This design was run with modified .lib files in place of the original ASAP7 PDK's. Gate delays, capacitances and power were changed (see the excerpt below), so these are not the results of the original ASAP7. The PDK's .lef, .gds and wire RC files are unchanged.

[src/rtl/rfblackwidow_pregfile_pkg.sv]
// Shared types and helpers for the BlackWidow predicate register file.
package rfblackwidow_pregfile_pkg;

    localparam int NPREG   = 64;
    localparam int PREG_LO = 2;    // p0/p1 are hardwired, storage starts at p2

    typedef logic [5:0] pregno_t;

    typedef enum logic [1:0] {
        PS_IDLE,
        PS_DRAIN,
        PS_LOAD
    } pstate_t;

    // One-hot select of a writable predicate; p0/p1 never decode.
    function automatic logic [NPREG-1:0] preg_dec(input logic en, input pregno_t r);
        logic [NPREG-1:0] m;
        m = '0;
        if (en) m[r] = 1'b1;
        m[PREG_LO-1:0] = '0;
        return m;
    endfunction

endpackage

[src/rtl/rfblackwidow_pregfile_if.sv]
// Issue/writeback/read/restore bundle of the predicate register file.
interface rfblackwidow_pregfile_if #(
    parameter int NRDPORT = 3
);
    import rfblackwidow_pregfile_pkg::*;

    logic                     iss_v;
    pregno_t                  iss_pRt1;
    pregno_t                  iss_pRt2;
    logic                     wprfwr;
    pregno_t                  wpRt1;
    pregno_t                  wpRt2;
    logic                     wpres;
    pregno_t [NRDPORT-1:0]    pRn;
    logic    [NRDPORT-1:0]    prfo;
    logic    [NRDPORT-1:0]    pbusy;
    logic    [NPREG-1:0]      snap;
    logic                     restore_req;
    logic    [NPREG-1:0]      restore_dat;
    logic                     restore_ack;

    modport master (
        output iss_v, iss_pRt1, iss_pRt2,
        output wprfwr, wpRt1, wpRt2, wpres,
        output pRn,
        output restore_req, restore_dat,
        input  prfo, pbusy, snap, restore_ack
    );

    modport slave (
        input  iss_v, iss_pRt1, iss_pRt2,
        input  wprfwr, wpRt1, wpRt2, wpres,
        input  pRn,
        input  restore_req, restore_dat,
        output prfo, pbusy, snap, restore_ack
    );

endinterface

[src/rtl/rfblackwidow_pregfile_pscoreboard.sv]
// Per-predicate in-flight write scoreboard: issue sets, writeback clears.
module rfblackwidow_pregfile_pscoreboard
    import rfblackwidow_pregfile_pkg::*;
(
    input  logic             clk,
    input  logic             rst_n,
    input  logic             set_v,
    input  pregno_t          set_a,
    input  pregno_t          set_b,
    input  logic             clr_v,
    input  pregno_t          clr_a,
    input  pregno_t          clr_b,
    output logic [NPREG-1:0] busy,
    output logic             any_busy
);

    logic [NPREG-1:0] busy_d;
    logic [NPREG-1:0] busy_q;
    logic [NPREG-1:0] set_m;
    logic [NPREG-1:0] clr_m;

    // A same-cycle set and clear of one register leaves it busy.
    always_comb begin
        set_m  = preg_dec(set_v, set_a) | preg_dec(set_v, set_b);
        clr_m  = preg_dec(clr_v, clr_a) | preg_dec(clr_v, clr_b);
        busy_d = (busy_q & ~clr_m) | set_m;
    end

    always_ff @(posedge clk or negedge rst_n) begin
        if (!rst_n) begin
            busy_q <= '0;
        end else begin
            busy_q <= busy_d;
        end
    end

    assign busy     = busy_q;
    assign any_busy = |busy_q;

endmodule

[src/rtl/rfblackwidow_pregfile.sv]
// Predicate register file with result/complement writeback and drain-then-load restore.
// Busy tracking is built only when PREG_SCOREBOARD_EN is defined.
module rfblackwidow_pregfile
    import rfblackwidow_pregfile_pkg::*;
#(
    parameter int NRDPORT = 3
) (
    input  logic                  clk,
    input  logic                  rst_n,
    rfblackwidow_pregfile_if.slave pif
);

    pstate_t                  state_d;
    pstate_t                  state_q;
    logic                     ack_d;
    logic                     ack_q;
    logic [NPREG-1:PREG_LO]   preg_d;
    logic [NPREG-1:PREG_LO]   preg_q;
    logic [NPREG-1:0]         wr1_m;
    logic [NPREG-1:0]         wr2_m;
    logic [NPREG-1:0]         preg_all;
    logic [NPREG-1:0]         busy_all;
    logic                     any_busy;
    logic                     unused_rdat;

    // pRt1 is applied last so it wins when both destinations coincide;
    // a LOAD cycle then overrides any writeback.
    always_comb begin
        wr1_m  = preg_dec(pif.wprfwr, pif.wpRt1);
        wr2_m  = preg_dec(pif.wprfwr, pif.wpRt2);
        preg_d = preg_q;
        for (int n = PREG_LO; n < NPREG; n++) begin
            if (wr2_m[n]) preg_d[n] = ~pif.wpres;
            if (wr1_m[n]) preg_d[n] = pif.wpres;
        end
        if (state_q == PS_LOAD) begin
            preg_d = pif.restore_dat[NPREG-1:PREG_LO];
        end
    end

    always_ff @(posedge clk or negedge rst_n) begin
        if (!rst_n) begin
            preg_q <= '0;
        end else begin
            preg_q <= preg_d;
        end
    end

    // restore_ack is registered and is high exactly while in PS_LOAD.
    always_comb begin
        state_d = state_q;
        ack_d   = 1'b0;
        unique case (state_q)
            PS_IDLE: begin
                if (pif.restore_req) state_d = PS_DRAIN;
            end
            PS_DRAIN: begin
                if (!pif.restore_req) begin
                    state_d = PS_IDLE;
                end else if (!any_busy) begin
                    state_d = PS_LOAD;
                    ack_d   = 1'b1;
                end
            end
            PS_LOAD: begin
                state_d = PS_IDLE;
            end
            default: begin
                state_d = PS_IDLE;
            end
        endcase
    end

    always_ff @(posedge clk or negedge rst_n) begin
        if (!rst_n) begin
            state_q <= PS_IDLE;
            ack_q   <= 1'b0;
        end else begin
            state_q <= state_d;
            ack_q   <= ack_d;
        end
    end

`ifdef PREG_SCOREBOARD_EN
    logic iss_ok;

    // Issue is stalled upstream during a drain; ignore any stray request.
    assign iss_ok = pif.iss_v & (state_q != PS_DRAIN);

    rfblackwidow_pregfile_pscoreboard u_pscoreboard (
        .clk      (clk),
        .rst_n    (rst_n),
        .set_v    (iss_ok),
        .set_a    (pif.iss_pRt1),
        .set_b    (pif.iss_pRt2),
        .clr_v    (pif.wprfwr),
        .clr_a    (pif.wpRt1),
        .clr_b    (pif.wpRt2),
        .busy     (busy_all),
        .any_busy (any_busy)
    );
`else
    logic unused_iss;

    assign busy_all   = '0;
    assign any_busy   = 1'b0;
    assign unused_iss = ^{pif.iss_v, pif.iss_pRt1, pif.iss_pRt2};
`endif

    assign unused_rdat = ^pif.restore_dat[PREG_LO-1:0];
    assign preg_all    = {preg_q, 2'b10};

    for (genvar i = 0; i < NRDPORT; i++) begin : g_rd
        assign pif.prfo[i]  = preg_all[pif.pRn[i]];
        assign pif.pbusy[i] = busy_all[pif.pRn[i]];
    end

    assign pif.snap        = preg_all;
    assign pif.restore_ack = ack_q;

endmodule

[src/flat_wrapper.sv]
// flat-port wrapper written by rule: the top's interface ports become plain ports
module rfblackwidow_pregfile_flat import rfblackwidow_pregfile_pkg::*;
#(
    parameter int NRDPORT = 3
)
  (clk, rst_n, pif_iss_v, pif_iss_pRt1, pif_iss_pRt2, pif_wprfwr, pif_wpRt1, pif_wpRt2, pif_wpres, pif_pRn, pif_restore_req, pif_restore_dat, pif_prfo, pif_pbusy, pif_snap, pif_restore_ack);
  rfblackwidow_pregfile_if #(.NRDPORT(NRDPORT)) pif_i ();
  input  logic clk;
  input  logic rst_n;
  input wire logic [$bits(pif_i.iss_v)-1:0] pif_iss_v;
  input wire logic [$bits(pif_i.iss_pRt1)-1:0] pif_iss_pRt1;
  input wire logic [$bits(pif_i.iss_pRt2)-1:0] pif_iss_pRt2;
  input wire logic [$bits(pif_i.wprfwr)-1:0] pif_wprfwr;
  input wire logic [$bits(pif_i.wpRt1)-1:0] pif_wpRt1;
  input wire logic [$bits(pif_i.wpRt2)-1:0] pif_wpRt2;
  input wire logic [$bits(pif_i.wpres)-1:0] pif_wpres;
  input wire logic [$bits(pif_i.pRn)-1:0] pif_pRn;
  input wire logic [$bits(pif_i.restore_req)-1:0] pif_restore_req;
  input wire logic [$bits(pif_i.restore_dat)-1:0] pif_restore_dat;
  output wire logic [$bits(pif_i.prfo)-1:0] pif_prfo;
  output wire logic [$bits(pif_i.pbusy)-1:0] pif_pbusy;
  output wire logic [$bits(pif_i.snap)-1:0] pif_snap;
  output wire logic [$bits(pif_i.restore_ack)-1:0] pif_restore_ack;
  assign pif_i.iss_v = pif_iss_v;
  assign pif_i.iss_pRt1 = pif_iss_pRt1;
  assign pif_i.iss_pRt2 = pif_iss_pRt2;
  assign pif_i.wprfwr = pif_wprfwr;
  assign pif_i.wpRt1 = pif_wpRt1;
  assign pif_i.wpRt2 = pif_wpRt2;
  assign pif_i.wpres = pif_wpres;
  assign pif_i.pRn = pif_pRn;
  assign pif_i.restore_req = pif_restore_req;
  assign pif_i.restore_dat = pif_restore_dat;
  assign pif_prfo = pif_i.prfo;
  assign pif_pbusy = pif_i.pbusy;
  assign pif_snap = pif_i.snap;
  assign pif_restore_ack = pif_i.restore_ack;
  rfblackwidow_pregfile #(.NRDPORT(NRDPORT)) u_core (.clk(clk), .rst_n(rst_n), .pif(pif_i));
endmodule
[config.mk]
export PLATFORM = asap7
export DESIGN_NAME = rfblackwidow_pregfile_flat
export DESIGN_NICKNAME = d
export VERILOG_FILES = /design/src/rtl/rfblackwidow_pregfile_pkg.sv /design/src/rtl/rfblackwidow_pregfile_if.sv /design/src/rtl/rfblackwidow_pregfile_pscoreboard.sv /design/src/rtl/rfblackwidow_pregfile.sv /design/src/flat_wrapper.sv
export SDC_FILE = /design/constraint.sdc
export NUM_CORES = 1
export LEC_CHECK = 0
export BC_NLDM_LIB_FILES = /design/modified/asap7sc7p5t_AO_RVT_FF_nldm_211120.lib /design/modified/asap7sc7p5t_INVBUF_RVT_FF_nldm_220122.lib /design/modified/asap7sc7p5t_OA_RVT_FF_nldm_211120.lib /design/modified/asap7sc7p5t_SIMPLE_RVT_FF_nldm_211120.lib /design/modified/asap7sc7p5t_SEQ_RVT_FF_nldm_220123.lib
export BUFFER_PORTS_ARGS = -buffer_cell BUFx2_ASAP7_75t_R
export CAP_MARGIN = 30
export CORE_MARGIN = 2.5
export CORE_UTILIZATION = 50
export CORNER = BC
export CTS_CLUSTER_DIAMETER = 5
export DETAILED_ROUTE_END_ITERATION = 12
export PLACE_DENSITY = 0.75
export REMOVE_ABC_BUFFERS = 1
export SETUP_SLACK_MARGIN = 20.0
export SKIP_LAST_GASP = 1
export SLEW_MARGIN = 20
export SYNTH_ARGS = -nofsm -noshare
export SYNTH_HDL_FRONTEND = slang
export SYNTH_HIERARCHICAL = 1
export SYNTH_MINIMUM_KEEP_SIZE = 0
export SYNTH_SLANG_ARGS = --single-unit
[constraint.sdc]
# times in ps, capacitances in fF
create_clock -name clk -period 280 [get_ports clk]
set_input_delay 42 -clock clk [delete_from_list [all_inputs] [get_ports clk]]
set_output_delay 42 -clock clk [all_outputs]
set_load 1 [all_outputs]
[asap7_excerpts/config.mk]
# From asap7/config.mk (excerpt)
# A value set with ?= is a default, which the design's own settings replace.
export DONT_USE_CELLS          = *x1p*_ASAP7* *xp*_ASAP7*
export DONT_USE_CELLS          += SDF* ICG*
export IO_PLACER_H             ?= M4
export IO_PLACER_V             ?= M5
export PLACE_DENSITY ?= 0.60
export MIN_ROUTING_LAYER       ?= M2
export MIN_CLK_ROUTING_LAYER   ?= M4
export MAX_ROUTING_LAYER       ?= M7
[asap7_excerpts/tech.lef]
# From asap7/lef/asap7_tech_1x_201209.lef (excerpt)
LAYER M1
  TYPE ROUTING ;
  DIRECTION VERTICAL ;
  PITCH 0.036 ;
  WIDTH 0.018 ;
END M1
LAYER M2
  TYPE ROUTING ;
  DIRECTION HORIZONTAL ;
  WIDTH 0.018 ;
  PITCH 0.045 0.036 ;
END M2
LAYER M3
  TYPE ROUTING ;
  DIRECTION VERTICAL ;
  PITCH 0.036 ;
  WIDTH 0.018 ;
END M3
LAYER M4
  TYPE ROUTING ;
  DIRECTION HORIZONTAL ;
  PITCH 0.048 ;
  WIDTH 0.024 ;
END M4
LAYER M5
  TYPE ROUTING ;
  DIRECTION VERTICAL ;
  PITCH 0.048 ;
  WIDTH 0.024 ;
END M5
LAYER M6
  TYPE ROUTING ;
  DIRECTION HORIZONTAL ;
  PITCH 0.064 ;
  WIDTH 0.032 ;
END M6
LAYER M7
  TYPE ROUTING ;
  DIRECTION VERTICAL ;
  PITCH 0.064 ;
  WIDTH 0.032 ;
  TYPE ROUTING ;
  DIRECTION VERTICAL ;
END M7
# From asap7/lef/asap7sc7p5t_28_R_1x_220121a.lef (excerpt)
SITE asap7sc7p5t
  CLASS CORE ;
  SIZE 0.054 BY 0.270 ;
END asap7sc7p5t
[asap7_excerpts/setRC.tcl]
# From asap7/setRC.tcl (excerpt)
# Resistance in kohm and capacitance in fF, per um of wire. Final timing uses extracted values instead.
set_layer_rc -layer M2 -resistance 4.62311E-02 -capacitance 1.84542E-01
set_layer_rc -layer M3 -resistance 3.63251E-02 -capacitance 1.53955E-01
set_layer_rc -layer M4 -resistance 2.03083E-02 -capacitance 1.89434E-01
set_layer_rc -layer M5 -resistance 1.93005E-02 -capacitance 1.71593E-01
set_layer_rc -layer M6 -resistance 1.18619E-02 -capacitance 1.76146E-01
set_layer_rc -layer M7 -resistance 1.25311E-02 -capacitance 1.47030E-01
set_wire_rc -signal -resistance 3.23151E-02 -capacitance 1.73323E-01
set_wire_rc -clock -resistance 5.13971E-02 -capacitance 1.44549E-01
[asap7_excerpts/modified/cells.lib]
/* modified .lib (not the original values) */
/* An excerpt, not the whole library; the values are the modified ones that the flow read. Cells:
   for some kinds of gate, the type with the most instances after synthesis (run 1). It also covers
   part of the worst setup path after layout (run 1). Delay tables are given for some arcs of that
   path, cut to the rows and columns near its slews and loads. Of an arc's conditions, only those
   that set its delay on the path are kept. The other tables are samples, cut to their first index
   points. Units and nominal conditions, the same in each file, are given once. Other cells,
   attributes and tables are omitted. */
/* /design/modified/asap7sc7p5t_AO_RVT_FF_nldm_211120.lib (modified) */
library (asap7sc7p5t_AO_RVT_FF_nldm_211120) {
  delay_model : table_lookup;
  capacitive_load_unit (1,ff);
  leakage_power_unit : "1pW";
  time_unit : "1ps";
  voltage_unit : "1V";
  nom_voltage : 0.77;
  lu_table_template (delay_template_7x7_x1) {
    variable_1 : input_net_transition;
    variable_2 : total_output_net_capacitance;
  }
  cell (AO21x1_ASAP7_75t_R) {
    area : 0.08748;
    pin (Y) {
      direction : output;
      function : "(A1 * A2) + (B)";
      max_capacitance : 46.08;
      timing () {
        related_pin : "A1";
        timing_sense : positive_unate;
        timing_type : combinational;
        cell_fall (delay_template_7x7_x1) {
          index_1 ("5, 10, 20");
          index_2 ("0.72, 1.44, 2.88");
          values ( \
            "14.3997, 16.6055, 20.4263", \
            "15.9071, 18.1116, 21.9374", \
            "18.8122, 21.0348, 24.8677" \
          );
        }
      }
    }
    pin (A1) {
      direction : input;
      capacitance : 0.76881;
    }
    pin (A2) {
      direction : input;
      capacitance : 0.786375;
    }
    pin (B) {
      direction : input;
      capacitance : 0.786734;
    }
  }
  cell (AO222x2_ASAP7_75t_R) {
    area : 0.17496;
    pin (Y) {
      direction : output;
      function : "(A1 * A2) + (B1 * B2) + (C1 * C2)";
      max_capacitance : 92.16;
      timing () {
        related_pin : "A2";
        timing_sense : positive_unate;
        timing_type : combinational;
        when : "(A1 * B1 * !B2 * C1 * !C2)";
        cell_fall (delay_template_7x7_x1) {
          index_1 ("5, 10, 20");
          index_2 ("1.44, 2.88, 5.76");
          values ( \
            "31.5713, 34.742, 39.7752", \
            "32.6578, 35.8369, 40.8658", \
            "34.5185, 37.688, 42.7364" \
          );
        }
      }
    }
    pin (A1) {
      direction : input;
      capacitance : 0.758891;
    }
    pin (A2) {
      direction : input;
      capacitance : 0.716565;
    }
    pin (B1) {
      direction : input;
      capacitance : 0.754135;
    }
    pin (B2) {
      direction : input;
      capacitance : 0.696584;
    }
    pin (C1) {
      direction : input;
      capacitance : 0.80893;
    }
    pin (C2) {
      direction : input;
      capacitance : 0.755598;
    }
  }
  cell (AOI21x1_ASAP7_75t_R) {
    area : 0.11664;
    leakage_power () {
      value : 90.4877;
    }
    pin (Y) {
      direction : output;
      function : "(!A1 * !B) + (!A2 * !B)";
      max_capacitance : 23.04;
    }
    pin (A1) {
      direction : input;
      capacitance : 1.53734;
    }
    pin (A2) {
      direction : input;
      capacitance : 1.35131;
    }
    pin (B) {
      direction : input;
      capacitance : 1.53961;
    }
  }
}
/* /design/modified/asap7sc7p5t_INVBUF_RVT_FF_nldm_220122.lib (modified) */
library (asap7sc7p5t_INVBUF_RVT_FF_nldm_211120) {
  lu_table_template (delay_template_7x7_x1) {
    variable_1 : input_net_transition;
    variable_2 : total_output_net_capacitance;
  }
  cell (BUFx2_ASAP7_75t_R) {
    area : 0.0729;
    leakage_power () {
      value : 60.885;
    }
    pin (Y) {
      direction : output;
      function : "A";
      max_capacitance : 92.16;
    }
    pin (A) {
      direction : input;
      capacitance : 0.646287;
    }
  }
  cell (BUFx3_ASAP7_75t_R) {
    area : 0.08748;
    pin (Y) {
      direction : output;
      function : "A";
      max_capacitance : 92.16;
      timing () {
        related_pin : "A";
        timing_sense : positive_unate;
        timing_type : combinational;
        cell_fall (delay_template_7x7_x1) {
          index_1 ("5, 10");
          index_2 ("1.44, 2.88");
          values ( \
            "11.9318, 13.51", \
            "13.5134, 15.0928" \
          );
        }
      }
    }
    pin (A) {
      direction : input;
      capacitance : 0.776735;
    }
  }
  cell (INVx1_ASAP7_75t_R) {
    area : 0.04374;
    leakage_power () {
      value : 29.6807;
    }
    pin (Y) {
      direction : output;
      function : "!A";
      max_capacitance : 46.08;
      timing () {
        related_pin : "A";
        timing_sense : negative_unate;
        timing_type : combinational;
        cell_fall (delay_template_7x7_x1) {
          index_1 ("10, 20, 40");
          index_2 ("0.72, 1.44, 2.88, 5.76");
          values ( \
            "5.08297, 6.82557, 9.77794, 15.4582", \
            "6.3996, 8.73777, 12.3487, 18.2743", \
            "8.04188, 11.1944, 16.0771, 23.4349" \
          );
        }
      }
    }
    pin (A) {
      direction : input;
      capacitance : 0.840971;
    }
  }
}
/* /design/modified/asap7sc7p5t_OA_RVT_FF_nldm_211120.lib (modified) */
library (asap7sc7p5t_OA_RVT_FF_nldm_211120) {
  lu_table_template (delay_template_7x7_x1) {
    variable_1 : input_net_transition;
    variable_2 : total_output_net_capacitance;
  }
  power_lut_template (power_template_7x7_x1) {
    variable_1 : input_transition_time;
    variable_2 : total_output_net_capacitance;
  }
  cell (OA211x2_ASAP7_75t_R) {
    area : 0.11664;
    leakage_power () {
      value : 116.462;
    }
    pin (Y) {
      direction : output;
      function : "(A1 * B * C) + (A2 * B * C)";
      max_capacitance : 92.16;
      timing () {
        related_pin : "B";
        timing_sense : positive_unate;
        timing_type : combinational;
        when : "(A1 * A2 * C)";
        cell_fall (delay_template_7x7_x1) {
          index_1 ("5, 10");
          index_2 ("1.44, 2.88");
          values ( \
            "22.7581, 25.3203", \
            "24.1675, 26.7268" \
          );
        }
      }
      internal_power () {
        related_pin : "C";
        when : "(!A1 * A2 * B)";
        rise_power (power_template_7x7_x1) {
          index_1 ("5, 10, 20");
          index_2 ("1.44, 2.88, 5.76");
          values ( \
            "0.241871, 0.248194, 0.257926", \
            "0.239628, 0.245737, 0.255553", \
            "0.236844, 0.242005, 0.245015" \
          );
        }
      }
    }
    pin (A1) {
      direction : input;
      capacitance : 0.600694;
    }
    pin (A2) {
      direction : input;
      capacitance : 0.633165;
    }
    pin (B) {
      direction : input;
      capacitance : 0.485089;
    }
    pin (C) {
      direction : input;
      capacitance : 0.49646;
    }
  }
}
/* /design/modified/asap7sc7p5t_SIMPLE_RVT_FF_nldm_211120.lib (modified) */
library (asap7sc7p5t_SIMPLE_RVT_FF_nldm_250407) {
  lu_table_template (delay_template_7x7) {
    variable_1 : input_net_transition;
    variable_2 : total_output_net_capacitance;
  }
  power_lut_template (power_template_7x7) {
    variable_1 : input_transition_time;
    variable_2 : total_output_net_capacitance;
  }
  cell (AND3x1_ASAP7_75t_R) {
    area : 0.08748;
    cell_leakage_power : 58.6789;
    leakage_power () {
      value : 58.6789;
    }
    pin (Y) {
      direction : output;
      function : "(A * B * C)";
      max_capacitance : 46.08;
      timing () {
        related_pin : "A";
        timing_sense : positive_unate;
        timing_type : combinational;
        cell_rise (delay_template_7x7) {
          index_1 ("5, 10, 20");
          index_2 ("0.72, 1.44, 2.88");
          values ( \
            "14.1103, 16.4036, 20.3195", \
            "15.2352, 17.5157, 21.4255", \
            "17.465, 19.7575, 23.6797" \
          );
        }
      }
    }
    pin (A) {
      direction : input;
      capacitance : 0.783986;
    }
    pin (B) {
      direction : input;
      capacitance : 0.734936;
    }
    pin (C) {
      direction : input;
      capacitance : 0.7745;
    }
  }
  cell (NAND2x1_ASAP7_75t_R) {
    area : 0.08748;
    cell_leakage_power : 90.5483;
    leakage_power () {
      value : 90.5483;
    }
    pin (Y) {
      direction : output;
      function : "(!A) + (!B)";
      max_capacitance : 46.08;
      timing () {
        related_pin : "A";
        timing_sense : negative_unate;
        timing_type : combinational;
        cell_rise (delay_template_7x7) {
          index_1 ("5, 10, 20");
          index_2 ("0.72, 1.44, 2.88");
          values ( \
            "7.91004, 9.95234, 13.9223", \
            "9.58186, 11.6364, 15.6333", \
            "12.5402, 14.9847, 19.1393" \
          );
        }
      }
      internal_power () {
        related_pin : "B";
        rise_power (power_template_7x7) {
          index_1 ("5, 10");
          index_2 ("0.72, 1.44");
          values ( \
            "0.414387, 0.453059", \
            "0.377946, 0.411498" \
          );
        }
      }
    }
    pin (A) {
      direction : input;
      capacitance : 1.2732;
    }
    pin (B) {
      direction : input;
      capacitance : 1.27505;
    }
  }
  cell (NOR2x1_ASAP7_75t_R) {
    area : 0.08748;
    cell_leakage_power : 31.6523;
    leakage_power () {
      value : 31.6523;
    }
    pin (Y) {
      direction : output;
      function : "(!A * !B)";
      max_capacitance : 46.08;
      timing () {
        related_pin : "A";
        timing_sense : negative_unate;
        timing_type : combinational;
        cell_rise (delay_template_7x7) {
          index_1 ("5, 10");
          index_2 ("0.72, 1.44, 2.88");
          values ( \
            "6.0407, 7.72253, 11.012", \
            "7.12574, 8.86125, 12.1671" \
          );
        }
      }
    }
    pin (A) {
      direction : input;
      capacitance : 1.18749;
    }
    pin (B) {
      direction : input;
      capacitance : 1.20357;
    }
  }
  cell (OR3x1_ASAP7_75t_R) {
    area : 0.08748;
    cell_leakage_power : 69.8944;
    leakage_power () {
      value : 69.8944;
    }
    pin (Y) {
      direction : output;
      function : "(A) + (B) + (C)";
      max_capacitance : 46.08;
    }
    pin (A) {
      direction : input;
      capacitance : 0.660232;
    }
    pin (B) {
      direction : input;
      capacitance : 0.619319;
    }
    pin (C) {
      direction : input;
      capacitance : 0.652731;
    }
  }
  cell (OR4x1_ASAP7_75t_R) {
    area : 0.10206;
    pin (Y) {
      direction : output;
      function : "(A) + (B) + (C) + (D)";
      max_capacitance : 46.08;
      timing () {
        related_pin : "D";
        timing_sense : positive_unate;
        timing_type : combinational;
        cell_fall (delay_template_7x7) {
          index_1 ("5, 10, 20");
          index_2 ("0.72, 1.44");
          values ( \
            "19.6176, 21.8334", \
            "20.2297, 22.444", \
            "21.3895, 23.6098" \
          );
        }
      }
    }
    pin (A) {
      direction : input;
      capacitance : 0.663499;
    }
    pin (B) {
      direction : input;
      capacitance : 0.619781;
    }
    pin (C) {
      direction : input;
      capacitance : 0.618457;
    }
    pin (D) {
      direction : input;
      capacitance : 0.636747;
    }
  }
  cell (TIEHIx1_ASAP7_75t_R) {
    area : 0.04374;
    cell_leakage_power : 0.735119;
    leakage_power () {
      value : 0.735119;
    }
    pin (H) {
      direction : output;
      function : "1";
    }
  }
  cell (XNOR2x2_ASAP7_75t_R) {
    area : 0.16038;
    cell_leakage_power : 199.131;
    leakage_power () {
      value : 199.131;
    }
    pin (Y) {
      direction : output;
      function : "(A * B) + (!A * !B)";
      max_capacitance : 92.16;
      timing () {
        related_pin : "A";
        timing_sense : non_unate;
        timing_type : combinational;
        cell_rise (delay_template_7x7) {
          index_1 ("5, 10");
          index_2 ("1.44, 2.88, 5.76");
          values ( \
            "17.8324, 19.7823, 23.2832", \
            "18.826, 20.7806, 24.278" \
          );
        }
      }
    }
    pin (A) {
      direction : input;
      capacitance : 1.39609;
    }
    pin (B) {
      direction : input;
      capacitance : 1.3085;
    }
  }
}
/* /design/modified/asap7sc7p5t_SEQ_RVT_FF_nldm_220123.lib (modified) */
library (asap7sc7p5t_SEQ_RVT_FF_nldm_220123) {
  lu_table_template (delay_template_7x7) {
    variable_1 : input_net_transition;
    variable_2 : total_output_net_capacitance;
  }
  power_lut_template (passive_power_template_7x1) {
    variable_1 : input_transition_time;
  }
  cell (DFFASRHQNx1_ASAP7_75t_R) {
    area : 0.37908;
    leakage_power () {
      value : 276.473;
    }
    pin (QN) {
      direction : output;
      function : "IQN";
      max_capacitance : 46.08;
      timing () {
        related_pin : "CLK";
        timing_sense : non_unate;
        timing_type : rising_edge;
        cell_rise (delay_template_7x7) {
          index_1 ("10, 20, 40");
          index_2 ("2.88, 5.76");
          values ( \
            "33.9617, 40.8317", \
            "35.8842, 42.7563", \
            "38.6733, 45.5449" \
          );
        }
      }
    }
    pin (CLK) {
      direction : input;
      capacitance : 0.568562;
      internal_power () {
        when : "(!D * !RESETN * !SETN * !QN)";
        rise_power (passive_power_template_7x1) {
          index_1 ("5, 10");
          values ( \
            "0.444885, 0.438448" \
          );
        }
      }
    }
    pin (D) {
      direction : input;
      capacitance : 0.704475;
    }
    pin (RESETN) {
      direction : input;
      capacitance : 0.907287;
    }
    pin (SETN) {
      direction : input;
      capacitance : 1.31584;
    }
    ff (IQN,IQNN) {
      clear : "!SETN";
      clocked_on : "CLK";
      next_state : "!D";
      preset : "!RESETN";
    }
  }
}
The following results are with the modified .lib, not the original.
Use of the excerpt's cells after synthesis (run 1).
Cells by type: NAND2x1 (number 142, area of all instances 12.422 µm²); OA211x2 (number 113, area of all instances 13.180 µm²); INVx1 (number 95, area of all instances 4.155 µm²); AND3x1 (number 81, area of all instances 7.086 µm²); DFFASRHQNx1 (number 65, area of all instances 24.640 µm²); OR3x1 (number 60, area of all instances 5.249 µm²); NOR2x1 (number 58, area of all instances 5.074 µm²); BUFx2 (number 58, area of all instances 4.228 µm²); AOI21x1 (number 42, area of all instances 4.899 µm²); AO21x1 (number 42, area of all instances 3.674 µm²); BUFx3 (number 34, area of all instances 2.974 µm²); OR4x1 (number 20, area of all instances 2.041 µm²); XNOR2x2 (number 13, area of all instances 2.085 µm²); AO222x2 (number 1, area of all instances 0.175 µm²); TIEHIx1 (number 1, area of all instances 0.044 µm²); types not in the excerpt (25) (number 213, area of all instances 24.101 µm²); all cells (number 1038, area of all instances 116.028 µm²).

Cell delays on the worst setup path of the routed design (run 1). Extracted parasitics: loads include the wires, and delays are computed at the effective capacitance, not at the whole load.

Path type: reg2out. Clock arrival at the launching flip-flop: 47.6 ps.

Arcs: DFFASRHQNx1 (pins CLK -> QN, edges rise -> rise, input wire delay 0.0 ps, input transition 17.5 ps, output load 5.73 fF, arc delay 41.3 ps, output arrival 88.9 ps); INVx1 (pins A -> Y, edges rise -> fall, input wire delay 1.7 ps, input transition 32.8 ps, output load 1.80 fF, arc delay 11.4 ps, output arrival 102.0 ps); AO21x1 (pins A1 -> Y, edges fall -> fall, input wire delay 0.1 ps, input transition 14.5 ps, output load 0.82 fF, arc delay 17.5 ps, output arrival 119.6 ps); AO222x2 (pins A2 -> Y, edges fall -> fall, input wire delay 0.1 ps, input transition 8.3 ps, output load 0.87 fF, arc delay 31.0 ps, output arrival 150.7 ps); OR4x1 (pins D -> Y, edges fall -> fall, input wire delay 0.1 ps, input transition 9.7 ps, output load 0.62 fF, arc delay 19.9 ps, output arrival 170.6 ps); OA211x2 (pins B -> Y, edges fall -> fall, input wire delay 0.1 ps, input transition 7.2 ps, output load 1.53 fF, arc delay 23.5 ps, output arrival 194.2 ps); AO211x2 (pins A1 -> Y, edges fall -> fall, input wire delay 0.2 ps, input transition 10.2 ps, output load 0.86 fF, arc delay 17.0 ps, output arrival 211.4 ps); BUFx3 (pins A -> Y, edges fall -> fall, input wire delay 0.1 ps, input transition 6.2 ps, output load 1.98 fF, arc delay 12.7 ps, output arrival 224.2 ps).

Arrival: 224.7 ps. Required time: 238.0 ps. Slack: 13.3 ps.

The following results are with the modified .lib, not the original.
==> results of run 1 <==
[power groups by stage]
stage               sequential [uW]  combinational [uW]  clock, uW
CTS                             803                1110        276
detailed placement              821                1080          0
global placement                820                1070          0
finish                          808                1120        277
global route                    811                1160        287
floorplan                       778                 788          0
[state kept, by name, indices dropped and copies added (netlist names)]
| register | cells |
|---|---|
| u_core/preg_q | 62 |
| u_core/state_q | 2 |
| u_core/pif.restore_ack | 1 |
[synth_stat cells, drive strengths merged, types with 13 or more instances]
master | count | area (um2)
OA21 | 49 | 5.00
OR4 | 20 | 2.04
OR3 | 60 | 5.25
AND3 | 84 | 7.49
DFFASRHQN | 65 | 24.6
AO221 | 28 | 4.08
NOR2 | 59 | 5.22
BUF | 103 | 8.60
NAND2 | 142 | 12.4
XNOR2 | 13 | 2.08
AOI21 | 42 | 4.90
AND2 | 28 | 2.51
AO21 | 42 | 3.67
OA211 | 113 | 13.2
AND4 | 46 | 4.75
INV | 105 | 4.74
[logic make-up after synthesis]
group | share of synthesized area (%)
other | 0.0754
xor gates and xnor gates | 1.80
AOI/OAI and AO/OA | 29.7
DFF | 21.2
buffers and inverters | 11.5
and+or+nand+nor | 35.6
[routing by layer]
layer  global-route usage, %  share of wire, %
M4                      4.06                15
M7                         0                 0
M3                      19.8                46
M5                      4.12               5.7
M6                         0             0.027
M2                      22.7                33
[metrics by stage]
step / util [%] / TNS (ps) / setup WS, ps / std cells / cell area [um2]
4_1_cts: 58.0 / 0 / 12.3 / 1325 / 131
5_1_grt: 58.1 / 0 / 8.01 / 1328 / 131
6_report: 58.1 / 0 / 13.3 / 1328 / 131
3_3_place_gp: 56.9 / 0 / 23.9 / 1302 / 128
2_1_floorplan: - / -4462 / -131 / 1003 / 110
3_5_place_dp: 56.9 / 0 / 23.3 / 1302 / 128
[critical path: stages (launching register included)]
cell and delay, ps:
DFFASRHQNx1 41, INVx1 11, AO21x1 17, AO222x2 31, OR4x1 20, OA211x2 23
AO211x2 17, BUFx3 13
[repair_timing]
item | in CTS | in global routing
endpoints found under the setup margin | 2 | 3
setup buffers | 7 | 3
pin swaps | 2 | 4
resized for setup | 2 | 1
[cell usage in the layout (no fill, tap or decap), types with 2 or more instances in the layout]
master / instances
AND3x2: 2
AOI22x1: 3
AO211x2: 2
NAND2x1: 141
AND2x2: 27
AO32x1: 4
OR3x1: 60
AO221x1: 28
DFFASRHQNx1: 65
AO21x1: 42
AOI211x1: 7
OR4x1: 20
AND4x2: 4
BUFx6f: 8
AOI21x1: 42
TIELOx1: 4
AND4x1: 42
AND3x1: 81
TIEHIx1: 66
OA22x2: 3
NOR2x1: 58
OR5x1: 8
INVx1: 95
BUFx3: 32
OA211x2: 113
INVx2: 13
BUFx4: 9
OR2x2: 3
OA21x2: 49
BUFx2: 159
NAND3x1: 2
XNOR2x2: 13
[cell type report]
class                   count  area (um2)  share of cell area [%]
clock buffers              10        1.24                   0.947
clock inverters             6       0.437                   0.334
inverters                 105        4.74                    3.62
multi-input cells         763        78.0                    59.6
flip-flops and latches     65        24.6                    18.8
well taps                 110        3.21                    2.45
tie cells                  70        3.06                    2.34
repair buffers            199        15.6                    11.9
[final timing paths]
path / slack (ps) / end / startpoint / cells after the start
min in group clk: 6 / u_core/preg_q[42] / pif_restore_dat[42] / 3
setup / recovery: 13 / pif_prfo[1] / u_core/preg_q[51] / 7
setup reg to reg: 72 / u_core/preg_q[47] / u_core/state_q[1] / 5
max in group asynchronous: 208 / u_core/preg_q[55] / rst_n / 2
hold reg to reg: 38 / u_core/preg_q[37] / u_core/preg_q[37] / 1
hold / removal: 4 / u_core/state_q[1] / rst_n / 1
==> flow_summary.ini, run 1 <==
[drt]
routedLengthm2_mm = 1.24
wl_per_cell_um = 2.81
routed_wl_mm = 3.73
via_per_inst = 8.26
drt_iter0_markers = 375
dr_wl_m4_um = 573
wl_m3_mm = 1.71
ant_nets = 0
route.detailed.drc = 0
vias = 10969
dr.pass1.iters = 4

[place]
portBuffers = 162
gp_congestion = 0.611
hpwl_mm = 2.94

[floorplan]
row_count = 55
io_pins = 183
fp.dieH_um = 20.2
die-area_um2 = 409
initial_core_util_pct = 51.5
core_um2 = 225
die_width_um = 20.2

[pwr]
pwr-share-comb_pct = 50.8
vdd_ir_drop_max_mv = 4.55
switching_share_pct = 39.0
p_leak_uw = 0.0781
p_int_uw = 1340
power.share.clock_pct = 12.6
p_sw_uw = 860
power.total_uw = 2200
p_per_area_nw_per_um2 = 16800
power_frac_seq_pct = 36.6

[logic_synthesis]
synth_area_um2 = 116
avgSynthCellArea_um2 = 0.112
yosysWarnings = 33
synthFlopType = DFFASRHQNx1
async_reset_ff_share_pct = 100
ys_seq_area_share_pct = 21.2
ys_types = 40
ys_ff_latch = 65
syn_inst = 1038

[final_layout]
layout-drive-gt1-share_pct = 36.7
n_fill_cell = 1328
n_antenna_cell = 0
syn2layout_area_growth_pct = 12.8
fin_nets = 1325

[timing]
fin_crit_ps = 267
hold_viol_final = 0
drv_slew = 0
worst_slew_pin_slew_ps = 148
rsz0062_at_grt = yes
fmax_mhz = 3750
period_share_pct = 95.3
slew_headroom_pct = 53.6
fin_skew_ps = 4.13
hold_slack_ps = 4.49
setup_viol = 0

[clock_tree]
cts_buffers = 9
htree_levels = 3
clockBufferDepth = 2
clkSlewWorstSetupHoldPaths_ps = 20
cts_hold_buffers = 0
clk_latency_ps = 49
clkSinkCount = 65
cts_tree = done
cts_root_buf = BUFx4

[setup_path]
crit_arrival_ps = 225
cp-start-kind = register
end_kind = output port
worstPathRequired_ps = 238
critical_path.max_fanout = 4
setup.worst_path.class = reg2out

[global_routing]
grt_usage_pct = 10.4
gr-total-overflow = 0
grt_max_degree = 70
grt_pass1_wl_mm = 5.34
grt_pass1_vias = 9313

[flow_run]
drv_cap = 0

[hold_path]
hp-class = in2async

[run_status]
status = complete, no violations
(Power assumes the default switching activity.)
==> run 2: changes to the inputs <==
--- a/config.mk
+++ b/config.mk
@@ -6,7 +6,7 @@
 export NUM_CORES = 1
 export LEC_CHECK = 0
 export BC_NLDM_LIB_FILES = /design/modified/asap7sc7p5t_AO_RVT_FF_nldm_211120.lib /design/modified/asap7sc7p5t_INVBUF_RVT_FF_nldm_220122.lib /design/modified/asap7sc7p5t_OA_RVT_FF_nldm_211120.lib /design/modified/asap7sc7p5t_SIMPLE_RVT_FF_nldm_211120.lib /design/modified/asap7sc7p5t_SEQ_RVT_FF_nldm_220123.lib
-export BUFFER_PORTS_ARGS = -buffer_cell BUFx2_ASAP7_75t_R
+export BUFFER_PORTS_ARGS = -buffer_cell BUFx3_ASAP7_75t_R
 export CAP_MARGIN = 30
 export CORE_MARGIN = 2.5
 export CORE_UTILIZATION = 50
The following results are with the modified .lib, not the original.
==> run 2 against run 1 <==
Net effect: cell count decreased by 0.23%; sequential power about the same; hold slack got worse by 1.4 ps; sequential cell count unchanged; clock-buffer cell count increased by 3.
==> flow_summary.ini, run 2 (synthesis gave the netlist of run 1 again) <==
[setup_path]
r2r-start = u_core/state_q[1]
cp-start-kind = register
critical_path.max_fanout = 4
end_kind = output port
setup.worst_path.class = reg2out
worstPathRequired_ps = 238
crit_arrival_ps = 224
cp-startpoint = u_core/preg_q[51]

[timing]
rsz0062_at_grt = yes
slew_headroom_pct = 60.4
fmax_mhz = 3760
setup_viol = 0
fin_skew_ps = 2.85
drv_slew = 0
period_share_pct = 95.0
worst_slew_pin_slew_ps = 127
fin_crit_ps = 266
hold_viol_final = 0

[pwr]
vdd_ir_drop_max_mv = 4.05
p_leak_uw = 0.0812
power.total_uw = 2320
p_per_area_nw_per_um2 = 17300

[clock_tree]
clk_latency_ps = 48
htree_levels = 3
cts_hold_buffers = 0
clkSlewWorstSetupHoldPaths_ps = 19
clockBufferDepth = 2
cts_root_buf = BUFx4
cts_tree = done
cts_buffers = 9
clkSinkCount = 65

[final_layout]
syn2layout_area_growth_pct = 15.3
regMostFlops = u_core/preg_q
fin_nets = 1322
mostFrequentLayoutCell = BUFx3
n_antenna_cell = 0
final_cell_mix = BUFx3, NAND2x1, OA211x2
layout-drive-gt1-share_pct = 36.6
finish.utilization_pct = 59.4
largest_reg_flops = 62

[floorplan]
die-area_um2 = 409
fp.dieH_um = 20.2
initial_core_util_pct = 51.5
core_um2 = 225
row_count = 55
die_width_um = 20.2
io_pins = 183

[global_routing]
gr-total-overflow = 0
grt_pass1_wl_mm = 5.43
grt_max_degree = 41
grt_pass1_vias = 9542
grt_usage_pct = 10.5

[drt]
dr_wl_m4_um = 572
via_per_inst = 8.38
routedLengthm2_mm = 1.24
drt_iter0_markers = 350
route.detailed.drc = 0
wl_m3_mm = 1.71
wl_per_cell_um = 2.82
routed_wl_mm = 3.74
vias = 11102
ant_nets = 0
dr.pass1.iters = 4

[place]
hpwl_mm = 2.97
gp_congestion = 0.609
portBuffers = 162

[flow_run]
drv_cap = 0

[run_status]
status = complete, no violations

[hold_path]
hp-class = in2async
run 2: final timing paths:
| path | slack, ps | endpoint | depth (start not counted) |
|---|---|---|---|
| worst min-delay path | 3 | u_core/preg_q[22] | 1 |
| worst max register to register | 74 | u_core/preg_q[37] | 6 |
| max in group asynchronous | 214 | u_core/preg_q[58] | 2 |
| min in group clk | 5 | u_core/preg_q[42] | 3 |
| worst max-delay path | 14 | pif_prfo[1] | 7 |
| worst min register to register | 38 | u_core/preg_q[37] | 1 |
run 2: what timing repair did:
action	in CTS	in global routing
setup endpoints to repair	2	3
setup buffers	7	1
resized for setup	0	1
pin swaps	3	9
run 2: cell type report:
type,count,area (um2)
fillers,1322,91.5
clock inverters,3,0.233
tie cells,70,3.06
repair buffers,196,17.8
multi-input cells,763,78.1
flip-flops and latches,65,24.6
clock buffers,13,2.00
well taps,110,3.21
inverters,105,4.74
run 2: per-stage QoR:
stage | instance area, um2 | hold WS [ps] | cells | setup slack [ps] | TNS, ps
2_1_floorplan | 110 | 30.0 | 1003 | -131 | -4462
3_3_place_gp | 130 | 36.4 | 1300 | 24.6 | 0
3_5_place_dp | 131 | 37.4 | 1301 | 24.4 | 0
4_1_cts | 134 | 3.17 | 1324 | 11.8 | 0
5_1_grt | 134 | 2.34 | 1325 | 5.97 | 0
6_report | 134 | 3.12 | 1325 | 13.9 | 0
run 2: where the power goes:
part	switching (uW)	internal (uW)	leakage, uW
registers	175	634	0.0115
logic	528	643	0.0683
clock network	166	176	0.00137
run 2: worst max-delay path: stages, from the launching register on:
cell and delay, ps:
DFFASRHQNx1 41, INVx1 11, AO21x1 17, AO222x2 32, OR4x1 20, OA211x2 24, AO211x2 17, BUFx3 12
run 2: metal layers:
layer / vias up / track usage [%] / part of all wire (%)
M1: 3981 / - / -
M2: 5856 / 23.2 / 33
M3: 1126 / 20.0 / 46
M4: 137 / 3.78 / 15
M5: 2 / 4.31 / 5.8
M6: 0 / 0 / 0
M7: - / 0 / 0
==> run 3: changes to the inputs <==
--- a/config.mk
+++ b/config.mk
@@ -13,6 +13,7 @@
 export CORNER = BC
 export CTS_CLUSTER_DIAMETER = 5
 export DETAILED_ROUTE_END_ITERATION = 12
+export MAX_ROUTING_LAYER = M5
 export PLACE_DENSITY = 0.75
 export REMOVE_ABC_BUFFERS = 1
 export SETUP_SLACK_MARGIN = 20.0
The following results are with the modified .lib, not the original.
==> run 3 against run 2 <==
Net effect: via count decreased by 0.50%; total power decreased by 2.9%; clock power shrank 20%; non-clock buffer count increased by 2; combinational power hardly changed; largest power group unchanged.
==> flow_summary.ini, run 3 (synthesis gave the netlist of run 1 again) <==
[run_status]
status = complete, no violations

[final_layout]
regMostFlops = u_core/preg_q
layout-drive-gt1-share_pct = 36.7
design_area_um2 = 133
final_cells = 1327
n_antenna_cell = 0
largest_reg_flops = 62
final_cell_mix = BUFx3, NAND2x1, OA211x2
syn2layout_area_growth_pct = 14.9
fin_nets = 1324
mostFrequentLayoutCell = BUFx3

[hold_path]
hp-class = in2reg
hp-start = pif_restore_req
whs_path_depth = 2
min_to = u_core/pif.restore_ack

[drt]
routed_wl_mm = 3.76
vias = 11047
dr.pass1.iters = 4
ant_nets = 0
routedLengthm2_mm = 1.25
wl_m3_mm = 1.77
route.detailed.drc = 0
dr_wl_m4_um = 564
via_per_inst = 8.32
topRoutingLayerUsed = M5
wl_per_cell_um = 2.83
drt_iter0_markers = 409

[floorplan]
initial_core_util_pct = 51.5
io_pins = 183
row_count = 55
die_width_um = 20.2
die-area_um2 = 409
core_um2 = 225
fp.dieH_um = 20.2

[place]
gp_congestion = 0.683
portBuffers = 162
place_inst = 1300
hpwl_mm = 2.94
pre_cts_ws_ps = 19.2
placed_cell_area_um2 = 131

[pwr]
p_per_area_nw_per_um2 = 16900
p_leak_uw = 0.0807
vdd_ir_drop_max_mv = 4.26

[clock_tree]
clkSlewWorstSetupHoldPaths_ps = 19
cts_root_buf = BUFx4
htree_levels = 3
cts_tree = done
clkSinkCount = 65
cts_buffers = 9
clk_latency_ps = 49
clockBufferDepth = 2
cts_hold_buffers = 0

[timing]
rsz0062_at_grt = yes
setup_tns_ps = 0
hold_slack_ps = 5.32
setup_viol = 0
fin_skew_ps = 3.45
worst_slack_ps = 13.1
slew_headroom_pct = 62.7
hold_viol_final = 0
period_share_pct = 95.3
drv_slew = 0
fmax_mhz = 3750
fin_crit_ps = 267
worst_slew_pin_slew_ps = 119

[global_routing]
grt_pass1_vias = 9259
grt_max_degree = 39
grt_usage_pct = 13.6
gr-total-overflow = 0
grt_pass1_wl_mm = 5.42

[setup_path]
end_kind = output port
r2r_end = u_core/preg_q[61]
setup.worst_path.class = reg2out
crit_arrival_ps = 225
worstPathCellList = INVx1 > AO21x1 > AO222x2 > OR4x1 > OA211x2 > AO211x2 > BUFx3
critical_path.max_fanout = 4
cp-start-kind = register
slowest_delay_ps = 41
slowest_stage = DFFASRHQNx1
r2r-start = u_core/state_q[0]
worstPathRequired_ps = 238
regToRegSetupSlack_ps = 61
reg2reg_depth = 5

[flow_run]
drv_cap = 0
## run 3: cell count changes in the layout (fill, tap and decap cells not counted)
cell and delta:
BUFx6f -1, BUFx16f -2, BUFx3 +3, BUFx2 +1, BUFx4f -1, INVx2 +4, NOR2x1 +1, NOR2x2 -1
INVx4 -1, INVx1 -1
## run 3: timing repair
item	4_1_cts	5_1_grt
resized for setup	1	0
setup endpoints to repair	3	3
pin swaps	8	1
setup buffers	9	2
## run 3: worst max-delay path by stage
stage	start	endpoint	slack (ps)	depth (start not counted)
after floorplan	u_core/state_q[1]	u_core/preg_q[9]	-131	6
after global placement	pif_pRn[12]	pif_prfo[2]	20	8
after detailed placement	pif_pRn[12]	pif_prfo[2]	19	8
after CTS	u_core/preg_q[51]	pif_prfo[1]	14	7
after global routing	u_core/preg_q[51]	pif_prfo[1]	8	7
final	u_core/preg_q[51]	pif_prfo[1]	13	7
## run 3: metrics by stage
step	power, uW	utilization (%)
2_1_floorplan	1570	-
3_3_place_gp	1950	57.8
3_5_place_dp	1960	58.0
4_1_cts	2240	59.1
5_1_grt	2310	59.1
6_report	2250	59.1
## run 3: final cells by class
type / count / area (um2)
clock buffers: 11 / 1.31
clock inverters: 5 / 0.321
fillers: 1334 / 92.1
inverters: 105 / 4.75
multi-input cells: 763 / 78.0
flip-flops and latches: 65 / 24.6
well taps: 110 / 3.21
tie cells: 70 / 3.06
repair buffers: 198 / 18.0
## run 3: report_power, final
part           total, uW  switching [uW]  internal [uW]
combinational       1170             527            646
sequential           807             173            634
clock                273             159            114
## run 3: routing by layer
metal  global-route usage (%)  vias to the layer above
M1                          -                     3985
M2                       23.4                     5806
M3                       20.5                     1121
M4                       3.57                      135
M5                       3.28                        0
M6                          -                        0
M7                          -                        -
## run 3: worst max-delay path: cells and delay by family (launching register included)
family | cells | cell delay [ps]
AND/OR/NAND/NOR | 1 | 20
AO/OA/AOI/OAI | 4 | 90
buffers and inverters | 2 | 24
flip-flops | 1 | 41
